--- src/rtl/vault_lock_controller.sv ---
// Keypad vault lock: BCD digit entry, code check with consecutive-failure lockout,
// timed auto-relock and in-field code reprogramming while open.
module vault_lock_controller #(
  parameter int unsigned           CODE_LEN       = 4,
  parameter logic [4*CODE_LEN-1:0] DEFAULT_CODE   = 16'h1234,
  parameter int unsigned           MAX_FAIL       = 3,
  parameter int unsigned           LOCKOUT_CYCLES = 1000,
  parameter int unsigned           OPEN_CYCLES    = 500
) (
  input  logic       clk,
  input  logic       RESETN,
  input  logic [3:0] DIGIT,
  input  logic       DIGIT_VALID,
  input  logic       ENTER,
  input  logic       CLEAR,
  input  logic       LOCK,
  input  logic       PROG,
  output logic       UNLOCKED,
  output logic       LOCKOUT,
  output logic       FAIL,
  output logic [1:0] ATTEMPTS,
  output logic [2:0] DIGIT_CNT,
  output logic [2:0] STATE
);

  localparam int unsigned EW  = 4 * CODE_LEN;
  localparam int unsigned OTW = (OPEN_CYCLES > 1) ? $clog2(OPEN_CYCLES) : 1;
  localparam int unsigned LTW = (LOCKOUT_CYCLES > 1) ? $clog2(LOCKOUT_CYCLES) : 1;

  localparam logic [2:0]     CNT_FULL   = 3'(CODE_LEN);
  localparam logic [2:0]     FAIL_LIMIT = 3'(MAX_FAIL);
  localparam logic [OTW-1:0] OPEN_LOAD  = OTW'(OPEN_CYCLES - 1);
  localparam logic [LTW-1:0] LOCK_LOAD  = LTW'(LOCKOUT_CYCLES - 1);

  typedef enum logic [2:0] {
    S_LOCKED  = 3'd0,
    S_CHECK   = 3'd1,
    S_OPEN    = 3'd2,
    S_PROG    = 3'd3,
    S_BLOCKED = 3'd4
  } state_t;

  state_t         state_q, state_d;
  logic [EW-1:0]  entry_q, entry_d;
  logic [EW-1:0]  code_q, code_d;
  logic [2:0]     cnt_q, cnt_d;
  logic [1:0]     attempts_q, attempts_d;
  logic [OTW-1:0] open_tmr_q, open_tmr_d;
  logic [LTW-1:0] lock_tmr_q, lock_tmr_d;
  logic           fail_q, fail_d;
  logic           unlocked_q, unlocked_d;
  logic           lockout_q, lockout_d;

  logic           digit_ok;
  logic           match;
  logic [2:0]     att_inc;

  always_comb begin
    state_d    = state_q;
    entry_d    = entry_q;
    code_d     = code_q;
    cnt_d      = cnt_q;
    attempts_d = attempts_q;
    open_tmr_d = open_tmr_q;
    lock_tmr_d = lock_tmr_q;
    fail_d     = 1'b0;

    digit_ok = DIGIT_VALID && (DIGIT <= 4'd9) && (cnt_q < CNT_FULL);
    match    = (cnt_q == CNT_FULL) && (entry_q == code_q);
    att_inc  = {1'b0, attempts_q} + 3'd1;

    case (state_q)
      S_LOCKED: begin
        // LOCK while already locked only swallows the other inputs of the cycle.
        if (!LOCK) begin
          if (CLEAR) begin
            entry_d = '0;
            cnt_d   = '0;
          end else if (ENTER) begin
            state_d = S_CHECK;
          end else if (digit_ok) begin
            entry_d = (entry_q << 4) | EW'(DIGIT);
            cnt_d   = cnt_q + 3'd1;
          end
        end
      end

      S_CHECK: begin
        entry_d = '0;
        cnt_d   = '0;
        if (match) begin
          state_d    = S_OPEN;
          attempts_d = '0;
          open_tmr_d = OPEN_LOAD;
        end else begin
          fail_d     = 1'b1;
          attempts_d = (att_inc >= FAIL_LIMIT) ? FAIL_LIMIT[1:0] : att_inc[1:0];
          if (att_inc >= FAIL_LIMIT) begin
            state_d    = S_BLOCKED;
            lock_tmr_d = LOCK_LOAD;
          end else begin
            state_d = S_LOCKED;
          end
        end
      end

      S_OPEN: begin
        entry_d = '0;
        cnt_d   = '0;
        if (LOCK || (open_tmr_q == '0)) begin
          state_d = S_LOCKED;
        end else if (PROG) begin
          state_d = S_PROG;
        end else begin
          open_tmr_d = open_tmr_q - 1'b1;
        end
      end

      S_PROG: begin
        if (LOCK) begin
          state_d = S_LOCKED;
          entry_d = '0;
          cnt_d   = '0;
        end else if (CLEAR) begin
          entry_d = '0;
          cnt_d   = '0;
        end else if (ENTER) begin
          if (cnt_q == CNT_FULL) begin
            code_d = entry_q;
          end
          entry_d    = '0;
          cnt_d      = '0;
          state_d    = S_OPEN;
          open_tmr_d = OPEN_LOAD;
        end else if (digit_ok) begin
          entry_d = (entry_q << 4) | EW'(DIGIT);
          cnt_d   = cnt_q + 3'd1;
        end
      end

      S_BLOCKED: begin
        if (lock_tmr_q == '0) begin
          state_d    = S_LOCKED;
          attempts_d = '0;
        end else begin
          lock_tmr_d = lock_tmr_q - 1'b1;
        end
      end

      default: begin
        state_d = S_LOCKED;
        entry_d = '0;
        cnt_d   = '0;
      end
    endcase

    unlocked_d = (state_d == S_OPEN) || (state_d == S_PROG);
    lockout_d  = (state_d == S_BLOCKED);
  end

  always_ff @(posedge clk) begin
    if (!RESETN) begin
      state_q    <= S_LOCKED;
      entry_q    <= '0;
      code_q     <= DEFAULT_CODE;
      cnt_q      <= '0;
      attempts_q <= '0;
      open_tmr_q <= '0;
      lock_tmr_q <= '0;
      fail_q     <= 1'b0;
      unlocked_q <= 1'b0;
      lockout_q  <= 1'b0;
    end else begin
      state_q    <= state_d;
      entry_q    <= entry_d;
      code_q     <= code_d;
      cnt_q      <= cnt_d;
      attempts_q <= attempts_d;
      open_tmr_q <= open_tmr_d;
      lock_tmr_q <= lock_tmr_d;
      fail_q     <= fail_d;
      unlocked_q <= unlocked_d;
      lockout_q  <= lockout_d;
    end
  end

  assign STATE     = state_q;
  assign UNLOCKED  = unlocked_q;
  assign LOCKOUT   = lockout_q;
  assign FAIL      = fail_q;
  assign ATTEMPTS  = attempts_q;
  assign DIGIT_CNT = cnt_q;

endmodule

--- config.mk ---
export PLATFORM = asap7
export DESIGN_NAME = vault_lock_controller
export DESIGN_NICKNAME = d
export VERILOG_FILES = /design/src/rtl/vault_lock_controller.sv
export SDC_FILE = /design/constraint.sdc
export NUM_CORES = 1
export LEC_CHECK = 0
export ABC_AREA = 0
export BUFFER_PORTS_ARGS = -buffer_cell BUFx2_ASAP7_75t_R
export CORE_MARGIN = 1.5
export CORE_UTILIZATION = 55
export CORNER = TC
export DETAILED_ROUTE_END_ITERATION = 16
export GPL_TIMING_DRIVEN = 0
export PLACE_DENSITY = 0.79
export SYNTH_ARGS = -nofsm -noshare
export SYNTH_HDL_FRONTEND = slang
export SYNTH_SLANG_ARGS = --single-unit
--- constraint.sdc ---
# times in ps, capacitances in fF
create_clock -name clk -period 271 [get_ports clk]
set_clock_uncertainty 10 [all_clocks]
set_input_delay 67.75 -clock clk [delete_from_list [all_inputs] [get_ports clk]]
set_output_delay 67.75 -clock clk [all_outputs]
set_load 10 [all_outputs]
Word level (Yosys, flattened, before mapping)

Index checks and enable logic that the tools add are counted.

Input bits: 11
Register bits: 62
Word-level logic and storage cells: 102
Memories kept: 0
RAM bits: 0
Memory bits (read-only): 0
Latch bits: 0

Bitwise logic cells: 4
Multiply operators: 0
Div/mod/pow operators: 0
Magnitude comparators: 3
Mux-type cells: 44
Add/sub/neg operators: 4
Reductions and logical operators: 16
Shift operators: 0
Equal/unequal tests: 21

Operators with widths:

| kind                                                                 | count |
|---|---|
| 16-bit two-way mux                                                   | 7 |
| 3-bit two-way mux                                                    | 18 |
| 9-bit two-way mux                                                    | 6 |
| 16-bit one-hot mux with 3 select lines                               | 1 |
| 10-bit two-way mux                                                   | 3 |
| 9-bit one-hot mux with 3 select lines                                | 1 |
| 2-bit != test, second input constant                                 | 11 |
| 10-bit one-hot mux with 2 select lines                               | 1 |
| 16-bit == test                                                       | 1 |
| 16-bit by 4-bit bitwise OR with 16-bit output                        | 1 |
| 3-bit one-hot mux with 5 select lines                                | 1 |
| 3-bit by 2-bit == test with 1-bit output, second input constant      | 4 |
| 10-bit zero test                                                     | 1 |
| 10-bit by 1-bit subtractor with 10-bit output, second input constant | 1 |
| 3-bit == test, second input constant                                 | 3 |
| 9-bit zero test                                                      | 1 |
| 3-bit one-hot mux with 3 select lines                                | 1 |
| 9-bit by 1-bit subtractor with 9-bit output, second input constant   | 1 |
| 7-bit AND reduction                                                  | 1 |
| 2-bit two-way mux                                                    | 3 |
| 5-bit AND reduction                                                  | 1 |
| 4-bit <= comparator, second input constant                           | 1 |
| 2-bit one-hot mux with 2 select lines                                | 1 |
| 2-bit AND reduction                                                  | 2 |
| other kinds (15)                                                     | 20 |

Longest topological paths before layout

Gate-level depths: netlist of run 1.

Depth in word-level cells: 8
Gate-level depth with buffers: 8
Depth with buffers taken out: 6

Worst setup path before layout of run 1

OpenSTA, ideal clock, no wires.

Kind: flip-flop to flip-flop
From: register state_q[1], in the netlist STATE[1]
To: register open_tmr_q[6]
Arrival: 310.3 ps
Buffers on the path: 0
Cell stages (with the launch flop): 7
Slack: -56.1 ps
Cells stage by stage: DFFHQNx1 > INVx2 > AND3x1 > OA21x2 > OR3x1 > OR5x1 > OA211x2

Cells in the longest elaborated chain, start to end: 3
Elaborated cells on any way between the ends: 12

RTL lines:

| what                                                                                                 | RTL line | text |
|---|---|---|
| from (decl)                                                                                          | 43       | `state_t state_q, state_d;` |
| from (signal assigned)                                                                               | 174      | `state_q <= state_d;` |
| 3-bit by 2-bit == test with 1-bit output or 3-bit by 1-bit == test with 1-bit output (tied branches) | 72       | `case (state_q)` |
| 2-bit != test (no source line) or 3-bit nonzero test (tied branches)                                 | -        |  |
| 7-bit AND reduction (no source line)                                                                 | -        |  |
| to (signal assigned)                                                                                 | 179      | `open_tmr_q <= open_tmr_d;` |
| to (decl)                                                                                            | 48       | `logic [OTW-1:0] open_tmr_q, open_tmr_d;` |

Several ways; a longest one is shown, not always the timed one.
A chain may end at the register's enable or synchronous reset.

Worst setup path after layout of run 1

From: register entry_q[13]
To: register open_tmr_q[4]

Cells in the longest elaborated chain, start to end: 4

RTL lines:

| what                                 | RTL line | text |
|---|---|---|
| from (decl)                          | 44       | `logic [EW-1:0] entry_q, entry_d;` |
| from (signal assigned)               | 175      | `entry_q <= entry_d;` |
| 16-bit == test                       | 69       | `match = (cnt_q == CNT_FULL) && (entry_q == code_q);` |
| 1-bit logical AND                    | 69       |  |
| 2-bit != test (no source line)       | -        |  |
| 7-bit AND reduction (no source line) | -        |  |

Every way passes these cells.

==> flow_summary.rst, run 1 <==
.. list-table::
   :header-rows: 1

   * - Metric
     - Value
   * - Count of H-tree levels built during CTS
     - 3
   * - Failing checks
     - negative setup slack
   * - Residual antenna-violating net count after detailed routing
     - 0
   * - Number of global-route vias before repair
     - 3,197
   * - Post-detailed-route via-to-cell ratio
     - 6.93
   * - Leading area contributor after synthesis
     - DFFHQNx1_ASAP7_75t_R
   * - Overall die width
     - around 12 um
   * - Count of unique library cells instantiated by Yosys
     - 34
   * - Arrival time at the worst endpoint
     - roughly 350 ps
   * - Post-route clock period utilization
     - 1.13
   * - DRC violations left
     - 0
   * - Std-Cell Core Area
     - between 80 and 90 um2
   * - Routed length per instance
     - about 1.9 um
   * - Share of synthesized flip-flops with an asynchronous set or reset
     - 0
   * - Final nets
     - roughly 440
   * - Number of buffers created by CTS
     - 9
   * - Worst min-delay path class
     - in2reg
   * - Headroom to the max-slew limit
     - 0.739
   * - TritonCTS clock tree
     - built
   * - Detail Route M4 WL
     - approximately 73 um
   * - Synth Instances
     - 365
   * - Proportion of power drawn by flip-flops and latches
     - 0.536
   * - #FFs+latches synth
     - 60
   * - IO Count
     - 22
   * - Multi-input gate area in the final layout
     - between 20 and 30 um2
   * - Leading cell type in the layout, fill and taps excluded
     - DFFHQNx1_ASAP7_75t_R
   * - Final setup violation count
     - slightly above 60
   * - Final wirelength
     - between 900 and 1000 um
   * - Main synth FF type
     - DFFHQNx1_ASAP7_75t_R
   * - Initial DRT Pass Iterations
     - 3
   * - Diodes inserted
     - 0
   * - Final weighted congestion of routability-driven global placement
     - 0.561
   * - Critical Path Source Type
     - flop
   * - Switching part of the total power
     - 0.244
   * - Full die area
     - around 150 um2
   * - Global route total overflow
     - 0
   * - Share of synthesized area occupied by flip-flops and latches
     - 0.378
   * - Highest attainable clock frequency
     - between 3 and 4 GHz
   * - CTS root buf
     - BUFx2_ASAP7_75t_R
   * - Unrepaired setup endpoints after global routing
     - yes
   * - Largest net degree at the start of global routing
     - 11
   * - Flip-flop and latch area
     - between 15 and 20 um2
   * - Wire length of the first global-routing pass
     - around 1500 um
   * - Sink count of the clock tree
     - 60
   * - Main area contributors after synthesis
     - DFFHQNx1_ASAP7_75t_R (38%), OA211x2_ASAP7_75t_R (11%), NAND2x1_ASAP7_75t_R (6.4%)
   * - Slew at the pin closest to its max-slew limit
     - around 84 ps
   * - First DRT Iteration DRCs
     - 51
   * - CP Max Fanout
     - 4
   * - Placement Cell Area
     - 50.2 um2
   * - Syn nets
     - between 300 and 400
   * - Final hold violations
     - 0
   * - Worst IR Drop VDD
     - around 2.8 mV
   * - Minimum clock period
     - about 310 ps
   * - Number of fill cells
     - roughly 360
   * - Summed area of non-filler cells in the final layout
     - about 58 um2
   * - Routed vias
     - 3,457
   * - Critical Path RT
     - around 310 ps
   * - Ratio of total power to cell area
     - 8770 nW/um2
   * - Reported net switching power
     - 0.000123 W
   * - DP Wirelength
     - around 630 um
   * - Reg-to-reg setup timing slack
     - -35 ps
   * - Worst-case setup slack after placement
     - -67.9 ps
   * - Global Route Usage Sum
     - 0.0747
   * - Critical Setup Path Class
     - reg2reg
   * - Top library cells by usage in the layout, fill and taps aside
     - DFFHQNx1_ASAP7_75t_R (58), OA211x2_ASAP7_75t_R (45), INVx1_ASAP7_75t_R (43), BUFx2_ASAP7_75t_R (29), BUFx3_ASAP7_75t_R (27)
   * - Hold-fix buffer count after cts
     - 0
   * - Sort of element at the end of the critical path
     - flop
   * - Setup TNS
     - -1170 ps
   * - YS warnings
     - 1
   * - Netlist area before placement
     - between 40 and 50 um2
   * - Y dimension of the die
     - between 10 and 15 um
   * - Leak pwr
     - just under 70 nW
   * - Clock slew at reported path FFs
     - a little under 30 ps
   * - Floorplan row count
     - 33
   * - Internal power
     - approximately 0.00038 W
   * - Clk network pwr share
     - 0.345
   * - Comb pwr share
     - 0.120
   * - Proportion of netlist area held by the largest area contributor
     - 0.378
   * - Fraction of final layout cells sized beyond drive strength 1
     - 0.490
   * - Number of maximum-capacitance violations
     - 0
   * - Total count of max-transition violations in the final report
     - 0
   * - Result of the run
     - finished with violations
   * - Routed wire length on M3
     - approximately 500 um
   * - Final worst setup slack
     - -35.3 ps
   * - Post-synthesis average cell area
     - around 0.13 um2
   * - Layout overhead on the synthesized area
     - 24.7%
   * - Clock Tree Buf Depth
     - 2
   * - Routed M2 length
     - 337 um
   * - Initial cell density of the core
     - 0.569
   * - Clock network latency to the later pin of the worst-skew pair
     - 61 ps
   * - Count of buffers inserted at the top-level ports
     - 21
layout make-up:
cell class / instances / share of cell area
sequential: 60 / 0.304
buffer: 19 / 0.0400
clock buffer: 14 / 0.0245
timing repair buffer: 55 / 0.104
inverter: 50 / 0.0427
tap: 66 / 0.0334
multi-input combinational: 235 / 0.452
worst max-delay path: stages (launching register included):
cell                  delay [ps]
DFFHQNx1_ASAP7_75t_R          60
XOR2x2_ASAP7_75t_R            32
OR5x1_ASAP7_75t_R             48
OR4x1_ASAP7_75t_R             39
NOR3x1_ASAP7_75t_R            27
BUFx3_ASAP7_75t_R             27
OA211x2_ASAP7_75t_R           25
OA211x2_ASAP7_75t_R           25
registers in the layout, summed over array words and instances (netlist names):
signal / count
ATTEMPTS: 2
code_q: 16
entry_q: 16
STATE: 3
open_tmr_q: 9
FAIL: 1
DIGIT_CNT: 3
lock_tmr_q: 10
per-stage QoR:
stage	hold slack, ps	power [W]	utilization	cells
5_1_grt	20.2	0.000515	0.709	499
4_1_cts	21.9	0.000502	0.689	490
2_1_floorplan	53.1	0.000322	-	365
6_report	24.6	0.000506	0.709	499
3_3_place_gp	53.9	0.000331	0.617	452
3_5_place_dp	55.4	0.000332	0.617	452
path summary, 6_finish.rpt:
kind,start,cells after the start,to
max,entry_q[13],7,open_tmr_q[4]
min reg2reg,entry_q[5],2,code_q[5]
min,LOCK,3,STATE[0]
max reg2reg,entry_q[13],7,open_tmr_q[4]
power groups by stage:
| stage | Clock, W | Sequential (W) | Combinational (W) |
|---|---|---|---|
| floorplan | 0 | 0.000282 | 0.0000400 |
| global placement | 0 | 0.000283 | 0.0000482 |
| detailed placement | 0 | 0.000283 | 0.0000488 |
| CTS | 0.000174 | 0.000271 | 0.0000571 |
| global route | 0.000182 | 0.000271 | 0.0000627 |
| finish | 0.000174 | 0.000271 | 0.0000605 |
cells by family (layout without fill, tap and decap cells):
| logic type | count (synthesis) | in the layout | share of synthesized area |
|---|---|---|---|
| flops | 60 | 60 | 0.378 |
| buf+inv | 70 | 138 | 0.0820 |
| compound gates | 105 | 105 | 0.255 |
| simple gates | 118 | 118 | 0.243 |
| xor+xnor | 12 | 12 | 0.0416 |
timing repair:
item | 4_1_cts | 5_1_grt
resized for setup | 59 | 24
gates cloned | 3 | 1
setup buffers | 21 | 10
setup endpoints to repair | 65 | 67
pin swaps | 11 | 7
metal layers:
metal  GRT usage  up-vias  part of all wire
M5        0.0230        0             0.022
M7             0        -                 0
M1             -     1400                 -
M2         0.152     1872              0.36
M6             0        0                 0
M3         0.162      162              0.54
M4        0.0245       23             0.078
cell usage after synthesis, types with 2 or more instances:
cell type	count
DFFHQNx1_ASAP7_75t_R	60
OR2x2_ASAP7_75t_R	5
INVx2_ASAP7_75t_R	4
OAI22x1_ASAP7_75t_R	2
AOI21x1_ASAP7_75t_R	5
OA21x2_ASAP7_75t_R	15
XOR2x2_ASAP7_75t_R	10
AND3x1_ASAP7_75t_R	16
BUFx3_ASAP7_75t_R	3
OAI21x1_ASAP7_75t_R	5
OR5x1_ASAP7_75t_R	5
AO221x1_ASAP7_75t_R	3
OR2x4_ASAP7_75t_R	2
AOI211x1_ASAP7_75t_R	4
OR4x1_ASAP7_75t_R	4
OR3x1_ASAP7_75t_R	18
NAND2x1_ASAP7_75t_R	34
NOR2x1_ASAP7_75t_R	7
INVx1_ASAP7_75t_R	46
AO21x1_ASAP7_75t_R	22
AND2x2_ASAP7_75t_R	16
AO22x1_ASAP7_75t_R	2
XNOR2x2_ASAP7_75t_R	2
AND4x1_ASAP7_75t_R	4
BUFx2_ASAP7_75t_R	16
AND4x2_ASAP7_75t_R	3
OA211x2_ASAP7_75t_R	45
Power figures use the tool's default switching activity.
==> inputs of run 2 (changes only) <==
- CORE_UTILIZATION: 55 -> 45
- PLACE_DENSITY: 0.79 -> 0.67
==> run 2 against run 1 <==
Net effect:
- the flow still finishes with violations (negative setup slack)
- setup slack lost 5.0 ps
- clock power grew 29%
- final cell count grew 2.4%
- global-route usage shrank 0.91 points
- non-clock buffer count grew 2
- fmax shrank 1.6%
- first-iteration DRC count grew 67%
- critical path depth grew 1
- design area grew 2.0%
- power grew 9.6%
- core utilization shrank 13 points
- critical path type unchanged
- critical endpoint is now lock_tmr_q[3]
- largest cell class unchanged
- largest power group unchanged
==> flow_summary.rst, run 2 (synthesis gave the netlist of run 1 again) <==
.. list-table::
   :header-rows: 1

   * - Metric
     - Value
   * - Post-route insts no fill
     - 511 (+2.4%)
   * - Worst-case setup slack after placement
     - -67.1 ps (+0.834 ps)
   * - Comb pwr share
     - 0.108 (-0.012)
   * - Routed length per instance
     - 1.85 um (-1.3%)
   * - DRC violations left
     - 0 (unchanged)
   * - Floorplan row count
     - 37 (+12%)
   * - Sort of element at the end of the critical path
     - flop
   * - Max stage delay cell, worst path
     - DFFHQNx1_ASAP7_75t_R
   * - Unrepaired setup endpoints after global routing
     - yes
   * - Critical Path RT
     - 308 ps (-3 ps)
   * - Clk network pwr share
     - 0.404 (+0.059)
   * - Clock network latency to the later pin of the worst-skew pair
     - 64 ps (+3 ps)
   * - CP Max Fanout
     - 10 (+6)
   * - Sink count of the clock tree
     - 60 (unchanged)
   * - Final wirelength
     - 945 um (+1.1%)
   * - Worst IR Drop VDD
     - 3.77 mV (+33%)
   * - Top library cells by usage in the layout, fill and taps aside
     - DFFHQNx1_ASAP7_75t_R (59), OA211x2_ASAP7_75t_R (45), INVx1_ASAP7_75t_R (43), BUFx3_ASAP7_75t_R (31), BUFx2_ASAP7_75t_R (29)
   * - Worst Path Buf+Inv
     - 2 (+1)
   * - Residual antenna-violating net count after detailed routing
     - 0 (unchanged)
   * - Final weighted congestion of routability-driven global placement
     - 0.535 (-4.6%)
   * - Fraction of final layout cells sized beyond drive strength 1
     - 0.497 (+0.00696)
   * - Final hold violations
     - 0 (unchanged)
   * - Final worst setup slack
     - -40.3 ps (-4.98 ps)
   * - Highest attainable clock frequency
     - 3.21 GHz (-1.6%)
   * - Failing checks
     - negative setup slack
   * - Minimum clock period
     - 311 ps (+4.98 ps)
   * - Internal power
     - 0.000422 W (+10%)
   * - Layout overhead on the synthesized area
     - 27.2%
   * - Result of the run
     - finished with violations
   * - Placed Cells incl. Taps
     - 460 (+1.8%)
   * - Hold-fix buffer count after cts
     - 0 (unchanged)
   * - Cell family contributing the most delay on the critical path
     - simple AND/OR/NAND/NOR gates
   * - Diodes inserted
     - 0 (unchanged)
   * - Critical path cell sequence
     - XOR2x2, OR5x1, OR4x1, NOR3x1, BUFx3, OAI21x1, BUFx6f, AOI211x1
   * - DP Wirelength
     - 621 um (-1.2%)
   * - Final setup violation count
     - 60 (-1.6%)
   * - Leading cell type in the layout, fill and taps excluded
     - DFFHQNx1_ASAP7_75t_R
   * - Number of maximum-capacitance violations
     - 0 (unchanged)
   * - Largest net degree at the start of global routing
     - 11 (unchanged)
   * - CTS root buf
     - BUFx2_ASAP7_75t_R
   * - First DRT Iteration DRCs
     - 85 (+67%)
   * - IO Count
     - 22 (unchanged)
   * - Reported net switching power
     - 0.000132 W (+7.2%)
   * - Initial DRT Pass Iterations
     - 4 (+1)
   * - Std-Cell Core Area
     - 101 um2 (+24%)
   * - Number of fill cells
     - 486 (+34%)
   * - Longest individual stage delay on the worst path
     - 68 ps (+8 ps)
   * - Largest registers ranked by flip-flop count
     - code_q x16, entry_q x16, lock_tmr_q x10
   * - Setup TNS
     - -1293 ps (-124 ps)
   * - Number of buffers created by CTS
     - 9 (unchanged)
   * - Global Route Usage Sum
     - 0.0656 (-0.00911)
   * - Arrival time at the worst endpoint
     - 348 ps (+2 ps)
   * - TritonCTS clock tree
     - built
   * - Ratio of total power to cell area
     - 9420 nW/um2 (+7.4%)
   * - Worst min-delay path class
     - in2reg
   * - Final nets
     - 443 (+0.45%)
   * - Clock slew at reported path FFs
     - 33 ps (+4 ps)
   * - Count of buffers inserted at the top-level ports
     - 21 (unchanged)
   * - Leak pwr
     - 69.4 nW (+2.4%)
   * - Y dimension of the die
     - 13.1 um (+8.0%)
   * - Full die area
     - 173 um2 (+17%)
   * - Count of H-tree levels built during CTS
     - 3 (unchanged)
   * - Number of global-route vias before repair
     - 3,198 (+0.031%)
   * - Overall die width
     - 13.1 um (+8.0%)
   * - Total count of max-transition violations in the final report
     - 0 (unchanged)
   * - Critical Path Source Type
     - flop
   * - Switching part of the total power
     - 0.239 (-0.00527)
   * - Critical Setup Path Class
     - reg2reg
   * - Clock Tree Buf Depth
     - 2 (unchanged)
   * - Global route total overflow
     - 0 (unchanged)
   * - Headroom to the max-slew limit
     - 0.744 (+0.00527)
   * - Post-route clock period utilization
     - 1.15 (+0.0184)
   * - Slew at the pin closest to its max-slew limit
     - 81.9 ps (-1.69 ps)
   * - Initial cell density of the core
     - 0.458 (-0.110)
   * - Proportion of power drawn by flip-flops and latches
     - 0.488 (-0.048)
   * - Wire length of the first global-routing pass
     - 1490 um (+2.5%)
   * - Post-detailed-route via-to-cell ratio
     - 6.82 (-1.6%)
   * - Final Hold Slack
     - 21.0 ps (-3.67 ps)
   * - Routed vias
     - 3,483 (+0.75%)
==> run 2: cell count changes in the layout (fill, tap and decap cells not counted), moves of 2 or more <==
cell                change
INVx2_ASAP7_75t_R       -2
BUFx4f_ASAP7_75t_R      -3
BUFx3_ASAP7_75t_R       +4
INVx3_ASAP7_75t_R       +3
==> run 2: timing repair <==
| item | CTS | global route |
|---|---|---|
| setup buffers | 24 | 8 |
| pin swaps | 8 | 10 |
| gates cloned | 2 | 2 |
| resized for setup | 60 | 28 |
| endpoints found under the setup margin | 67 | 68 |
==> run 2: layout make-up <==
cell class / instances / area, um2 / area share
Clock buffer: 15 / 1.85 / 0.0315
Multi-Input combinational cell: 235 / 26.2 / 0.446
Timing Repair Buffer: 57 / 6.18 / 0.105
Sequential cell: 60 / 17.5 / 0.298
Tap cell: 74 / 2.16 / 0.0367
Buffer: 19 / 2.33 / 0.0397
Clock inverter: 1 / 0.0729 / 0.00124
Inverter: 50 / 2.48 / 0.0422
==> run 2: path summary, 6_finish.rpt <==
| check | depth (start not counted) | slack [ps] | endpoint | startpoint |
|---|---|---|---|---|
| min reg2reg | 2 | 54 | code_q[5] | entry_q[5] |
| max reg2reg | 8 | -40 | lock_tmr_q[3] | code_q[10] |
| min | 2 | 21 | entry_q[0] | DIGIT[0] |
| max | 8 | -40 | lock_tmr_q[3] | code_q[10] |
==> run 2: power by group through the flow <==
stage | Sequential [W] | Combinational, W | Clock [W]
floorplan | 0.000282 | 0.0000400 | 0
detailed placement | 0.000283 | 0.0000488 | 0
global route | 0.000271 | 0.0000621 | 0.000233
finish | 0.000271 | 0.0000597 | 0.000224
global placement | 0.000283 | 0.0000487 | 0
CTS | 0.000271 | 0.0000546 | 0.000225
==> run 2: per-layer routing <==
metal	up-vias	part of all wire	wire length (um)	global-route usage
M1	1406	-	-	-
M5	0	0.021	20	0.0192
M3	143	0.52	494	0.136
M7	-	0	0	0
M2	1912	0.39	366	0.138
M6	0	0	0	0
M4	22	0.067	63	0.0243
==> run 2: per-stage QoR <==
step,util,cell area (um2),total power (W)
final,0.583,58.8,0.000554
after floorplan,-,46.7,0.000322
after global placement,0.500,50.4,0.000331
after detailed placement,0.500,50.4,0.000331
after global routing,0.583,58.8,0.000566
after CTS,0.564,56.9,0.000550
==> inputs of run 3 (changes only) <==
- ABC_AREA: 0 -> 1
- SKIP_LAST_GASP: default -> 1
==> run 3 against run 2 <==
Net effect:
- the run still ends with negative setup slack unresolved
- fmax increased by 9.5%
- final cell count up 12%
- synthesized cell count grew 10%
- largest cell class unchanged
- first-iteration DRC count is 72% lower
==> flow_summary.rst, run 3 <==
.. list-table::
   :header-rows: 1

   * - Metric
     - Value
   * - Critical Setup Path Class
     - reg2reg
   * - CP Max Fanout
     - 8 (-2)
   * - Std-Cell Core Area
     - 109 um2 (+7.6%)
   * - Largest net degree at the start of global routing
     - 11 (unchanged)
   * - Leak pwr
     - 70.2 nW (+1.2%)
   * - Most common cell in the netlist
     - DFFHQNx1_ASAP7_75t_R
   * - Unrepaired setup endpoints after global routing
     - yes
   * - Worst-case setup slack after placement
     - -32.9 ps (+34.2 ps)
   * - Y dimension of the die
     - 13.6 um (+3.9%)
   * - Initial cell density of the core
     - 0.470 (+0.0115)
   * - Post-synthesis average cell area
     - 0.127 um2 (+0.19%)
   * - DRC violations left
     - 0 (unchanged)
   * - Synth Instances
     - 402 (+10%)
   * - Routed vias
     - 3,551 (+2.0%)
   * - Sort of element at the end of the critical path
     - flop
   * - Number of fill cells
     - 569 (+17%)
   * - CTS root buf
     - BUFx2_ASAP7_75t_R
   * - Arrival time at the worst endpoint
     - 323 ps (-25 ps)
   * - Overall die width
     - 13.6 um (+3.9%)
   * - Initial DRT Pass Iterations
     - 3 (-1)
   * - Clock Tree Buf Depth
     - 2 (unchanged)
   * - Diodes inserted
     - 0 (unchanged)
   * - Slew at the pin closest to its max-slew limit
     - 66.2 ps (-15.7 ps)
   * - IO Count
     - 22 (unchanged)
   * - Headroom to the max-slew limit
     - 0.793 (+0.0491)
   * - Count of H-tree levels built during CTS
     - 3 (unchanged)
   * - Total design power
     - 0.000589 W (+6.3%)
   * - TritonCTS clock tree
     - built
   * - Sink count of the clock tree
     - 60 (unchanged)
   * - Clock slew at reported path FFs
     - 34 ps (about the same)
   * - Max stage delay cell, worst path
     - DFFHQNx1_ASAP7_75t_R
   * - Minimum clock period
     - 284 ps (-26.9 ps)
   * - Share of synthesized area occupied by flip-flops and latches
     - 0.343 (-0.0355)
   * - YS warnings
     - 1 (unchanged)
   * - Multi-input gate area in the final layout
     - 30.1 um2 (+15%)
   * - Worst IR Drop VDD
     - 3.90 mV (+3.5%)
   * - Flip-flop and latch area
     - 17.5 um2 (unchanged)
   * - Netlist area before placement
     - 51.0 um2 (+10%)
   * - #FFs+latches synth
     - 60 (unchanged)
   * - Floorplan row count
     - 38 (+2.7%)
   * - DP Wirelength
     - 622 um (+0.19%)
   * - Post-detailed-route via-to-cell ratio
     - 6.22 (-8.8%)
   * - Final setup violation count
     - 40 (-33%)
   * - Cell family contributing the most delay on the critical path
     - flip-flops
   * - Critical Path RT
     - 310 ps (+2 ps)
   * - Proportion of netlist area held by the largest area contributor
     - 0.343 (-0.0355)
   * - Global Route Usage Sum
     - 0.0637 (-0.00183)
   * - Leading area contributor after synthesis
     - DFFHQNx1_ASAP7_75t_R
   * - Ratio of total power to cell area
     - 9170 nW/um2 (-2.7%)
   * - Main area contributors after synthesis
     - DFFHQNx1_ASAP7_75t_R (34%), NAND2x1_ASAP7_75t_R (7.4%), NOR2x1_ASAP7_75t_R (6.3%)
   * - Hold-fix buffer count after cts
     - 0 (unchanged)
   * - Syn nets
     - 413 (+9.8%)
   * - Cell types with the highest counts after synthesis
     - DFFHQNx1_ASAP7_75t_R (60), NAND2x1_ASAP7_75t_R (43), INVx1_ASAP7_75t_R (41)
   * - Result of the run
     - finished with violations
   * - Final nets
     - 501 (+13%)
   * - Leading cell type in the layout, fill and taps excluded
     - DFFHQNx1_ASAP7_75t_R
   * - Final hold violations
     - 0 (unchanged)
   * - Failing checks
     - negative setup slack
   * - Final worst setup slack
     - -13.4 ps (+26.9 ps)
   * - Worst min-delay path class
     - in2reg
   * - Number of buffers created by CTS
     - 9 (unchanged)
   * - Share of synthesized flip-flops with an asynchronous set or reset
     - 0 (unchanged)
   * - Full die area
     - 186 um2 (+7.9%)
   * - Critical Path Source Type
     - flop
   * - Total count of max-transition violations in the final report
     - 0 (unchanged)
   * - Final wirelength
     - 927 um (-1.9%)
   * - Highest attainable clock frequency
     - 3.52 GHz (+9.5%)
   * - Longest individual stage delay on the worst path
     - 64 ps (-3 ps)
   * - First DRT Iteration DRCs
     - 24 (-72%)
   * - Number of maximum-capacitance violations
     - 0 (unchanged)
   * - Layout overhead on the synthesized area
     - 25.9%
   * - Critical path cell sequence
     - XNOR2x2, NAND3x1, INVx1, NAND2x1, NOR2x1, AOI21x1, BUFx6f, OAI21x1, BUFx6f, AOI21x1
   * - Top library cells by usage in the layout, fill and taps aside
     - DFFHQNx1_ASAP7_75t_R (59), BUFx3_ASAP7_75t_R (48), NAND2x1_ASAP7_75t_R (40), INVx1_ASAP7_75t_R (39), NOR2x1_ASAP7_75t_R (30)
   * - Clock network latency to the later pin of the worst-skew pair
     - 64 ps (about the same)
   * - Residual antenna-violating net count after detailed routing
     - 0 (unchanged)
   * - Count of buffers inserted at the top-level ports
     - 21 (unchanged)
   * - Wire length of the first global-routing pass
     - 1530 um (+2.3%)
   * - Final weighted congestion of routability-driven global placement
     - 0.513 (-4.1%)
   * - Fraction of final layout cells sized beyond drive strength 1
     - 0.426 (-0.0703)
   * - Main synth FF type
     - DFFHQNx1_ASAP7_75t_R
   * - Post-route clock period utilization
     - 1.05 (-0.0992)
   * - Global route total overflow
     - 0 (unchanged)
   * - Routed length per instance
     - 1.62 um (-12%)
   * - Worst Path Buf+Inv
     - 3 (+1)
   * - Number of global-route vias before repair
     - 3,443 (+7.7%)
   * - Largest registers ranked by flip-flop count
     - code_q x16, entry_q x16, lock_tmr_q x10
   * - Count of unique library cells instantiated by Yosys
     - 29 (-15%)
run 3: cell types whose count changed in the layout (fill, tap and decap cells not counted), moves of 7 or more:
cell,before,now
AO21x1_ASAP7_75t_R,21,29
NOR2x2_ASAP7_75t_R,1,20
NOR2x1_ASAP7_75t_R,6,30
XNOR2x2_ASAP7_75t_R,2,15
OA211x2_ASAP7_75t_R,45,13
OAI21x1_ASAP7_75t_R,5,25
NAND2x1_ASAP7_75t_R,23,40
OR3x1_ASAP7_75t_R,17,10
BUFx3_ASAP7_75t_R,31,48
NAND2x2_ASAP7_75t_R,11,4
AOI21x1_ASAP7_75t_R,5,25
OA21x2_ASAP7_75t_R,15,8
run 3: layout make-up:
type,count,share of cell area
flip-flops and latches,60,0.273
inverters,51,0.0397
clock inverters,3,0.00340
multi-input cells,274,0.469
plain buffers,18,0.0365
repair buffers,76,0.126
clock buffers,13,0.0182
well taps,76,0.0345
run 3: worst paths after layout:
| path | depth (start not counted) | slack [ps] | end | from |
|---|---|---|---|---|
| max reg2reg | 10 | -13 | lock_tmr_q[0] | entry_q[13] |
| min reg2reg | 1 | 43 | code_q[5] | code_q[5] |
| min | 3 | 24 | STATE[0] | RESETN |
| max | 10 | -13 | lock_tmr_q[0] | entry_q[13] |
run 3: kinds of logic after synthesis:
family | Yosys count | share of synthesized area
AO/OA/AOI/OAI | 101 | 0.212
AND/OR/NAND/NOR | 144 | 0.274
buffers and inverters | 69 | 0.0835
XOR/XNOR | 28 | 0.0880
flip-flops | 60 | 0.343
run 3: repair_timing:
| action | 4_1_cts | 5_1_grt |
|---|---|---|
| pin swaps | 23 | 9 |
| gates resized for setup | 36 | 23 |
| endpoints found under the setup margin | 49 | 62 |
| cloned | 4 | 1 |
| setup buffers | 40 | 11 |
run 3: power breakdown:
group          switching, W  internal, W
logic             0.0000722    0.0000667
clock network      0.000100    0.0000698
registers        0.00000754     0.000272
total              0.000180     0.000409
run 3: metal layers:
metal | track usage | wire (um)
M2 | 0.131 | 357
M5 | 0.0153 | 22
M7 | 0 | 0
M6 | 0 | 0
M3 | 0.137 | 490
M4 | 0.0247 | 56
run 3: metrics by stage:
stage / TNS (ps) / std cells / utilization / hold WS (ps) / area [um2]
floorplan: -633 / 402 / - / 41.8 / 51.4
global placement: -865 / 499 / 0.508 / 42.8 / 55.2
detailed placement: -933 / 499 / 0.508 / 43.4 / 55.2
CTS: -231 / 559 / 0.574 / 23.1 / 62.3
global route: -730 / 571 / 0.592 / 20.8 / 64.2
finish: -366 / 571 / 0.592 / 24.3 / 64.2
run 3: tightest hold or removal path, cell delays in order:
cell	delay [ps]
BUFx2_ASAP7_75t_R	19
NAND2x1_ASAP7_75t_R	16
NOR2x1_ASAP7_75t_R	12
